File: src/rtl/rob_status_mw.sv
// -----------------------------------------------------------------------------
// rob_status_mw -- multi-way reorder-buffer status tracker.
//
// Allocates up to DEC_WIDTH entries per cycle at decode, marks entries complete
// from WB_PORTS writeback ports, and retires up to COM_WIDTH of the oldest
// completed entries per cycle in program order. The first retiring entry that
// carries an exception, branch mispredict or jump mispredict raises flush_.
// The ROB is then emptied on the next clock edge.
//
// Ports (lane-packed vectors, lane 0 in the LSBs is the oldest):
//   clk, reset                 clock, synchronous active-high reset
//   dec_e_, dec_pc, dec_rd,    per-slot allocate (active-low), PC, destination,
//   dec_invalid                illegal-instruction marker
//   dec_rob_id                 id given to slot 0 (slot k gets +k)
//   ren_id / ren_ready         rename lookups, completion status (with bypass)
//   wb_e_, wb_rob_id, wb_exp_, writeback valid, entry id, active-low status
//   wb_pred_miss_,             flags and exception code
//   wb_jump_miss_, wb_exp_code
//   com_e_, com_pc, com_rd,    per-lane retire (active-low) and fields of the
//   com_exp_code, com_rob_id,  retiring entry; com_exp_ is active-low
//   com_exp_
//   flush_                     pipeline flush, active-low
//   rob_busy                   fewer than DEC_WIDTH free entries
// -----------------------------------------------------------------------------
module rob_status_mw #(
    parameter int ADDR         = 32,
    parameter int ROB_DEPTH    = 8,
    parameter int DEC_WIDTH    = 2,
    parameter int WB_PORTS     = 2,
    parameter int COM_WIDTH    = 2,
    parameter int RD_W         = 5,
    parameter int EXP_W        = 4,
    parameter int ILLEGAL_CODE = 2,
    parameter int ROB          = $clog2(ROB_DEPTH)
) (
    input  logic                          clk,
    input  logic                          reset,
    input  logic [DEC_WIDTH-1:0]          dec_e_,
    input  logic [DEC_WIDTH*ADDR-1:0]     dec_pc,
    input  logic [DEC_WIDTH*RD_W-1:0]     dec_rd,
    input  logic [DEC_WIDTH-1:0]          dec_invalid,
    output logic [ROB-1:0]                dec_rob_id,
    input  logic [2*DEC_WIDTH*ROB-1:0]    ren_id,
    output logic [2*DEC_WIDTH-1:0]        ren_ready,
    input  logic [WB_PORTS-1:0]           wb_e_,
    input  logic [WB_PORTS*ROB-1:0]       wb_rob_id,
    input  logic [WB_PORTS-1:0]           wb_exp_,
    input  logic [WB_PORTS-1:0]           wb_pred_miss_,
    input  logic [WB_PORTS-1:0]           wb_jump_miss_,
    input  logic [WB_PORTS*EXP_W-1:0]     wb_exp_code,
    output logic [COM_WIDTH-1:0]          com_e_,
    output logic [COM_WIDTH*ADDR-1:0]     com_pc,
    output logic [COM_WIDTH*RD_W-1:0]     com_rd,
    output logic [COM_WIDTH*EXP_W-1:0]    com_exp_code,
    output logic [COM_WIDTH*ROB-1:0]      com_rob_id,
    output logic [COM_WIDTH-1:0]          com_exp_,
    output logic                          flush_,
    output logic                          rob_busy
);

    localparam int SLOT_W = (DEC_WIDTH > 1) ? $clog2(DEC_WIDTH) : 1;
    localparam int PORT_W = (WB_PORTS > 1) ? $clog2(WB_PORTS) : 1;
    localparam logic [ROB:0]     DEPTH_C = (ROB+1)'(ROB_DEPTH);
    localparam logic [ROB:0]     DECW_C  = (ROB+1)'(DEC_WIDTH);
    localparam logic [ROB:0]     ONE_C   = (ROB+1)'(1);
    localparam logic [EXP_W-1:0] ILL_C   = EXP_W'(ILLEGAL_CODE);

    // Pointers, occupancy and per-entry control bits
    logic [ROB-1:0]       head_q, head_d, tail_q, tail_d;
    logic [ROB:0]         count_q, count_d;
    logic [ROB_DEPTH-1:0] valid_q, valid_d, done_q, done_d;

    // Entry payload; status flags are stored active-low like the ports
    logic [ADDR-1:0]      pc_q       [ROB_DEPTH];
    logic [RD_W-1:0]      rd_q       [ROB_DEPTH];
    logic [EXP_W-1:0]     exp_code_q [ROB_DEPTH];
    logic [ROB_DEPTH-1:0] br_miss_q, jump_miss_q, exp_q;

    // Per-entry write strobes decoded from the slot/port/lane views
    logic [ROB_DEPTH-1:0] alloc_we, wb_we, ret_clr;
    logic [SLOT_W-1:0]    alloc_slot [ROB_DEPTH];
    logic [PORT_W-1:0]    wb_port    [ROB_DEPTH];
    logic [ROB:0]         nalloc, nret;
    logic                 flush, busy;

    // Busy is judged on the pre-retire occupancy, so a retire in the same
    // cycle does not open room for that cycle's allocation.
    assign busy       = !reset && ((DEPTH_C - count_q) < DECW_C);
    assign rob_busy   = busy;
    assign dec_rob_id = reset ? '0 : tail_q;
    assign flush_     = !flush;

    // Allocation: enabled slot k lands on tail+k
    always_comb begin
        logic [ROB-1:0] a_idx;
        a_idx    = '0;
        nalloc   = '0;
        alloc_we = '0;
        for (int e = 0; e < ROB_DEPTH; e++) alloc_slot[e] = '0;
        for (int k = 0; k < DEC_WIDTH; k++) begin
            if (!reset && !busy && !dec_e_[k]) begin
                a_idx             = tail_q + ROB'(k);
                alloc_we[a_idx]   = 1'b1;
                alloc_slot[a_idx] = SLOT_W'(k);
                nalloc            = nalloc + ONE_C;
            end
        end
    end

    // Writeback: later ports overwrite earlier ones, so the highest index wins
    always_comb begin
        logic [ROB-1:0] w_idx;
        w_idx = '0;
        wb_we = '0;
        for (int e = 0; e < ROB_DEPTH; e++) wb_port[e] = '0;
        for (int p = 0; p < WB_PORTS; p++) begin
            w_idx = wb_rob_id[p*ROB +: ROB];
            if (!wb_e_[p] && valid_q[w_idx]) begin
                wb_we[w_idx]   = 1'b1;
                wb_port[w_idx] = PORT_W'(p);
            end
        end
    end

    // Retire: in-order chain from head; a flagged entry retires but ends the chain
    always_comb begin
        logic [ROB-1:0] r_idx;
        logic           stop;
        r_idx        = '0;
        stop         = 1'b0;
        ret_clr      = '0;
        nret         = '0;
        flush        = 1'b0;
        com_e_       = '1;
        com_exp_     = '1;
        com_pc       = '0;
        com_rd       = '0;
        com_exp_code = '0;
        com_rob_id   = '0;
        for (int i = 0; i < COM_WIDTH; i++) begin
            r_idx = head_q + ROB'(i);
            if (!reset && !stop && valid_q[r_idx] && done_q[r_idx]) begin
                ret_clr[r_idx]                = 1'b1;
                nret                          = nret + ONE_C;
                com_e_[i]                     = 1'b0;
                com_exp_[i]                   = exp_q[r_idx];
                com_pc[i*ADDR +: ADDR]        = pc_q[r_idx];
                com_rd[i*RD_W +: RD_W]        = rd_q[r_idx];
                com_exp_code[i*EXP_W +: EXP_W] = exp_code_q[r_idx];
                com_rob_id[i*ROB +: ROB]      = r_idx;
                if (!br_miss_q[r_idx] || !jump_miss_q[r_idx] || !exp_q[r_idx]) begin
                    flush = 1'b1;
                    stop  = 1'b1;
                end
            end else begin
                stop = 1'b1;
            end
        end
    end

    // Rename lookups see a same-cycle writeback through the bypass
    for (genvar gi = 0; gi < 2*DEC_WIDTH; gi++) begin : g_ren
        logic [ROB-1:0] look_id;
        logic           byp;
        assign look_id = ren_id[gi*ROB +: ROB];
        always_comb begin
            byp = 1'b0;
            for (int p = 0; p < WB_PORTS; p++) begin
                if (!wb_e_[p] && (wb_rob_id[p*ROB +: ROB] == look_id)) byp = 1'b1;
            end
        end
        assign ren_ready[gi] = !reset && (done_q[look_id] || byp);
    end

    // Next state; a flush discards everything else happening this cycle
    always_comb begin
        head_d  = head_q + nret[ROB-1:0];
        tail_d  = tail_q + nalloc[ROB-1:0];
        count_d = count_q + nalloc - nret;
        valid_d = valid_q;
        done_d  = done_q;
        for (int e = 0; e < ROB_DEPTH; e++) begin
            if (alloc_we[e]) begin
                valid_d[e] = 1'b1;
                done_d[e]  = dec_invalid[alloc_slot[e]];
            end else begin
                if (wb_we[e]) done_d[e] = 1'b1;
                if (ret_clr[e]) begin
                    valid_d[e] = 1'b0;
                    done_d[e]  = 1'b0;
                end
            end
        end
        if (flush) begin
            head_d  = '0;
            tail_d  = '0;
            count_d = '0;
            valid_d = '0;
            done_d  = '0;
        end
    end

    always_ff @(posedge clk) begin
        if (reset) begin
            head_q  <= '0;
            tail_q  <= '0;
            count_q <= '0;
            valid_q <= '0;
            done_q  <= '0;
        end else begin
            head_q  <= head_d;
            tail_q  <= tail_d;
            count_q <= count_d;
            valid_q <= valid_d;
            done_q  <= done_d;
        end
    end

    // Payload needs no reset: it is only observed while valid and done are set
    always_ff @(posedge clk) begin
        for (int e = 0; e < ROB_DEPTH; e++) begin
            if (alloc_we[e]) begin
                pc_q[e]        <= dec_pc[alloc_slot[e]*ADDR +: ADDR];
                rd_q[e]        <= dec_rd[alloc_slot[e]*RD_W +: RD_W];
                br_miss_q[e]   <= 1'b1;
                jump_miss_q[e] <= 1'b1;
                exp_q[e]       <= !dec_invalid[alloc_slot[e]];
                exp_code_q[e]  <= dec_invalid[alloc_slot[e]] ? ILL_C : '0;
            end else if (wb_we[e]) begin
                br_miss_q[e]   <= wb_pred_miss_[wb_port[e]];
                jump_miss_q[e] <= wb_jump_miss_[wb_port[e]];
                exp_q[e]       <= wb_exp_[wb_port[e]];
                exp_code_q[e]  <= wb_exp_code[wb_port[e]*EXP_W +: EXP_W];
            end
        end
    end

endmodule

File: config.mk
export PLATFORM = ihp-sg13g2
export DESIGN_NAME = rob_status_mw
export DESIGN_NICKNAME = d
export VERILOG_FILES = /design/src/rtl/rob_status_mw.sv
export SDC_FILE = /design/constraint.sdc
export NUM_CORES = 1
export LEC_CHECK = 0
export BUFFER_PORTS_ARGS = -buffer_cell sg13g2_buf_2
export CORE_UTILIZATION = 56
export CTS_BUF_LIST = sg13g2_buf_2
export DETAILED_ROUTE_END_ITERATION = 8
export PLACE_DENSITY = 0.8
export SLEW_MARGIN = 10
export SYNTH_ARGS = -nofsm -noshare
export SYNTH_HDL_FRONTEND = slang
export SYNTH_SLANG_ARGS = --single-unit
File: constraint.sdc
create_clock -name clk -period 2 [get_ports clk]
set_clock_uncertainty 0.2 [all_clocks]
set_input_delay 0.4 -clock clk [delete_from_list [all_inputs] [get_ports clk]]
set_output_delay 0.4 -clock clk [all_outputs]
set_load 0.02 [all_outputs]
==> flow_summary.yaml, run 1 <==
detailed_routing:
  drtPass1Iterations: 5
  vias: 26800
  drc: 0
  viasPerCell: 7.21
  drtIter0Drc: 3499
  routedWlPerCell_um: 37.3
  drt-total-wl_um: 138000
  ant_nets: 0
logic_synthesis:
  ys.flop_type: "dfrbpq_1"
  syn_area_um2: 43200
  syn_area_per_cell_um2: 16.0
  synth_xor_area_share_pct: 1.21
  synth-seq-cells: 378
  yosysUniqueCellTypes: 37
  synth_comb_area_leader: "compound AO/OA/AOI/OAI gates"
  ys_warn_count: 1
  synthMuxAreaShare_pct: 14.4
  synthCells: 2701
  synthSimpleGateAreaFrac_pct: 10.5
  synth_compound_area_share_pct: 20.4
  yosysSeqAreaShare_pct: 42.8
worst_setup_path:
  path_common_cell: "buf_8"
  cpPeakStageDelay_ns: 0.24
  crit_chain: "buf_8, buf_1, buf_1, buf_2, mux4_1, mux2_1, and4_1, buf_8, inv_16, buf_2, buf_16, or2_1, buf_8"
  required_ns: 1.40
  crit_arrival_ns: 2.12
  crit_type: "reg -> out"
  start_kind: "register"
  worst_path_max_delay_cell: "dfrbpq_2"
  cp_max_fo: 7
  crit_path_end_kind: "output pin"
cells_and_area:
  instances_no_fill: 3709
  final_common_cell: "buf_2"
  antenna_cells: 0
  area_delta_synth_final_pct: 30.3
  nets: 3775
  filler_cell_count: 3100
  drive_above_1_share_pct: 21.6
  final_cell_mix: "buf_2, tiehi, a22oi_1, dfrbpq_1, o21ai_1"
global_route:
  grt_use_total_pct: 17.1
  grt_pass1_vias: 24400
  grt_pass1_wl_um: 193000
  grt-ovfl-total: 0
  grt_start_max_net_pins: 17
  antenna_found_initial: 1
clocking:
  clock-sinks: 378
  h-tree-depth: 4
  worstSkewPairLatency_ns: 0.59
  cts_buffer_depth: 3
  cts_tree: "done"
  path_clk_slew_ns: 0.07
  cts_buffers: 107
  root_buffer: "buf_2"
timing:
  worstMarginPinSlew_ns: 0.357
  drv_slew: 0
  fin_crit_sh_pct: 136
  max_freq_ghz: 0.367
  fin_ws_ns: -0.724
  setup_tns_ns: -61.58
  hold_viol: 0
  relSlewSlack_pct: 85.8
  period_minus_slack_ns: 2.72
  setup_viol: 123
  drv_fanout: 1
  rsz0062_at_grt: "true"
  holdWs_ns: 0.0532
die:
  start_util_pct: 56.5
  die_area_um2: 97900
  dieWidth_um: 313
  taps: 0
  rows: 73
  ios: 215
  core_area_um2: 76600
  dieHeight_um: 313
min_path:
  min_path_type: "in -> reg"
place:
  gp_congestion: 0.548
  pre_cts_slack_ns: -0.145
  dpl.cell_count: 3399
  port_buffers: 214
  dp_hpwl_um: 98900
power_and_ir_drop:
  p_leak_uw: 1.76
  power.total_uw: 22200
  powerDensity_nw_per_um2: 394
  ir_drop_mv: 7.01
outcome:
  violations: "fanout limit, setup timing"
  status: "finished, violations left"
run:
  drv_cap: 0
[power breakdown]
part	switching [µW]	total, µW	internal [µW]
logic	2200	4360	2160
registers	1360	14600	13200
clock network	2100	3270	1170
total	5670	22200	16500
[through the flow]
step,util (%),cell area [µm²]
finish,73.6,56400
global route,73.6,56400
CTS,70.9,54300
detailed placement,66.2,50700
global placement,66.2,50700
floorplan,-,46200
[cell families after synthesis]
kind of cell | Yosys count
multiplexers | 226
buffers and inverters | 645
other | 1
flip-flops | 378
AO/OA/AOI/OAI | 876
AND/OR/NAND/NOR | 539
XOR/XNOR | 36
[synth_stat cells (11+ instances only)]
| library cell | number | area (µm²) |
|---|---|---|
| o21ai_1 | 363 | 3290 |
| nor2_1 | 114 | 827 |
| nand3_1 | 45 | 408 |
| nand3b_1 | 11 | 140 |
| a221oi_1 | 33 | 479 |
| xor2_1 | 26 | 377 |
| buf_4 | 21 | 305 |
| a22oi_1 | 372 | 4040 |
| a21oi_1 | 101 | 916 |
| nor3_1 | 18 | 163 |
| mux2_1 | 120 | 2180 |
| or2_1 | 13 | 118 |
| nor2b_1 | 27 | 245 |
| dfrbpq_1 | 378 | 18500 |
| and2_1 | 36 | 327 |
| nand4_1 | 29 | 316 |
| nand2b_1 | 52 | 472 |
| buf_2 | 100 | 907 |
| mux4_1 | 106 | 4040 |
| inv_1 | 276 | 1500 |
| buf_1 | 241 | 1750 |
| nand2_1 | 174 | 1260 |
[worst paths after layout]
path / from / endpoint / slack (ns) / depth (start not counted)
max: head_q[0] / com_exp_[1] / -0.72 / 13
min reg2reg: exp_code_q[4][0] / exp_code_q[4][0] / 0.13 / 2
max reg2reg: head_q[1] / count_q[2] / -0.33 / 17
min: wb_exp_code[1] / exp_code_q[3][1] / 0.05 / 5
[what timing repair did]
action | 4_1_cts | 5_1_grt
endpoints found under the hold margin | 317 | 8
pin swaps | 23 | 47
gates resized for setup | 125 | 190
setup buffers | 13 | 54
endpoints found under the setup margin | 144 | 392
hold buffers | 87 | 5
[area by class of cell]
cell class / instances / area, µm² / share of cell area (%)
repair buffers: 840 / 11600 / 20.6
multi-input cells: 1677 / 20600 / 36.5
clock buffers: 113 / 1030 / 1.82
clock inverters: 44 / 250 / 0.444
tie cells: 378 / 2740 / 4.87
inverters: 279 / 1590 / 2.82
flip-flops and latches: 378 / 18500 / 32.9
[layer usage]
metal   track usage (%)  routed length [µm]
Metal2             40.9               58900
Metal3             26.3               57600
Metal5           0.0280                1110
Metal4             2.77               20600
[worst max-delay path: cells and delay by family, from the launching register on]
kind	cells	cell delay (ns)
flops	1	0.24
buf+inv	9	0.77
mux	2	0.23
simple gates	2	0.32
[registers in the layout, indices dropped and copies added, names as in the netlist]
signal	count
tail_q	3
count_q	4
jump_miss_q	8
exp_code_q	32
pc_q	256
exp_q	8
br_miss_q	8
rd_q	40
done_q	8
head_q	3
valid_q	8
Power figures use the tool's default switching activity.
==> inputs of run 2 (changes only) <==
clock period = 2.3 ns   (was 2 ns; I/O delays follow)
==> run 2 against run 1 <==
Against the previous run: wire length down 3.3%; sequential cell count unchanged; non-clock buffer count down 79; cell area down 3.4%; die area unchanged; critical path type unchanged; worst hold slack better by 0.0036 ns; final cell count down 1.9%; highest routed layer unchanged; utilization down 2.5 points; critical path depth down 4; global-route usage up 0.093 points; clock power down 12%; the flow still finishes with violations (fanout limit, setup timing).
==> flow_summary.yaml, run 2 (synthesis gave the netlist of run 1 again) <==
min_path:
  min_from: "dec_invalid[0]"
  worstHoldPathCells: 3
  hold_end: "exp_code_q[1][1]"
  min_path_type: "in -> reg"
global_route:
  grt_pass1_wl_um: 195000
  grt_use_total_pct: 17.2
  grt_pass1_vias: 24500
  antenna_found_initial: 1
  grt-ovfl-total: 0
  grt_start_max_net_pins: 17
cells_and_area:
  drive_above_1_share_pct: 19.5
  top_register: "pc_q"
  area_delta_synth_final_pct: 25.9
  top_regs: "pc_q x256, rd_q x40, exp_code_q x32"
  final_common_cell: "buf_2"
  antenna_cells: 0
  nets: 3697
  utilization_pct: 71.1
  largest_register_ffs: 256
  final_cell_mix: "buf_2, tiehi, dfrbpq_1, a22oi_1, o21ai_1"
timing:
  fin_crit_sh_pct: 122
  drv_slew: 0
  setup_viol: 104
  worstMarginPinSlew_ns: 0.398
  hold_viol: 0
  rsz0062_at_grt: "true"
  max_freq_ghz: 0.355
  holdWs_ns: 0.0568
  drv_fanout: 1
  period_minus_slack_ns: 2.82
  fin_ws_ns: -0.516
  relSlewSlack_pct: 84.1
worst_setup_path:
  timing.rr.start: "head_q[1]"
  required_ns: 1.64
  timing.rr.end: "done_q[3]"
  crit_arrival_ns: 2.16
  cpPeakStageDelay_ns: 0.30
  cp_max_fo: 7
  worst_path_max_delay_cell: "and4_2"
  crit_type: "reg -> out"
  reg2reg_depth: 22
  r2r_slack_ns: -0.41
  crit_path_end_kind: "output pin"
  start_kind: "register"
  crit_chain: "nor2b_2, a221oi_1, a221oi_1, and4_2, inv_8, buf_8, buf_2, a21oi_1, buf_2"
detailed_routing:
  ant_nets: 0
  routedWlPerCell_um: 36.7
  drtIter0Drc: 3226
  viasPerCell: 7.14
  vias: 26000
  drc: 0
  drt-total-wl_um: 134000
  drtPass1Iterations: 5
clocking:
  h-tree-depth: 4
  worstSkewPairLatency_ns: 0.57
  root_buffer: "buf_2"
  cts_tree: "done"
  cts_buffers: 108
  path_clk_slew_ns: 0.07
  clock-sinks: 378
  cts_buffer_depth: 3
place:
  port_buffers: 214
  dp_hpwl_um: 97500
  gp_congestion: 0.544
die:
  dieHeight_um: 313
  taps: 0
  dieWidth_um: 313
  ios: 215
  start_util_pct: 56.5
  core_area_um2: 76600
  die_area_um2: 97900
  rows: 73
power_and_ir_drop:
  powerDensity_nw_per_um2: 352
  p_leak_uw: 1.81
  ir_drop_mv: 12.2
outcome:
  violations: "fanout limit, setup timing"
  status: "finished, violations left"
run:
  drv_cap: 0
## run 2: changes by cell type in the layout (fill, tap and decap cells not counted), sizes merged
cell,delta
buf,-71
dlygate4sd3,-8
inv,+10
## run 2: timing repair
item                                   4_1_cts  5_1_grt
setup buffers                               45       28
hold buffers                                74       10
pin swaps                                   63       21
resized for setup                          273       55
endpoints found under the hold margin      293       12
setup endpoints to repair                   93      311
## run 2: worst max-delay path, delay by kind of cell, from the launching register on
kind                   cells  cell delay (ns)
and+or+nand+nor            2             0.45
DFF                        1             0.26
buffers and inverters      4             0.38
AOI/OAI and AO/OA          3             0.51
## run 2: report_power, final
group | switching (µW) | total (µW) | internal, µW
Clock | 1830 | 2880 | 1040
Combinational | 1820 | 3610 | 1790
Sequential | 1170 | 12700 | 11500
## run 2: worst max-delay path by stage
stage | endpoint | slack [ns] | start
6_report | com_pc[39] | -0.52 | head_q[0]
5_1_grt | com_pc[43] | -0.64 | head_q[0]
4_1_cts | com_pc[57] | -0.36 | head_q[1]
3_5_place_dp | pc_q[6][17] | -0.04 | reset
3_3_place_gp | com_pc[57] | 0.001 | head_q[1]
2_1_floorplan | com_pc[57] | 0.09 | head_q[1]
## run 2: layer usage
metal | track usage [%] | share of wire (%) | vias up | wire length, µm
Metal5 | 0.154 | 0.81 | - | 1080
Metal4 | 2.43 | 13 | 125 | 18000
Metal3 | 26.2 | 42 | 2442 | 56500
Metal2 | 41.6 | 43 | 12100 | 58100
Metal1 | - | - | 11400 | -
## run 2: cell type report
class,instances,area (µm²)
fillers,3321,22100
multi-input cells,1677,20500
flip-flops and latches,378,18500
repair buffers,761,9800
tie cells,378,2740
inverters,279,1570
clock buffers,113,1030
clock inverters,54,319
## run 2: through the flow
step / cell area (µm²) / TNS (ns) / std cells / total power (µW) / worst slack (ns)
4_1_cts: 53600 / -25.74 / 3604 / 18800 / -0.357
2_1_floorplan: 46000 / 0 / 3078 / 14800 / 0.0892
3_5_place_dp: 48800 / -0.251 / 3322 / 16000 / -0.0405
5_1_grt: 54500 / -56.07 / 3640 / 19800 / -0.645
6_report: 54500 / -42.30 / 3640 / 19200 / -0.516
3_3_place_gp: 48800 / 0 / 3322 / 15800 / 0.00144
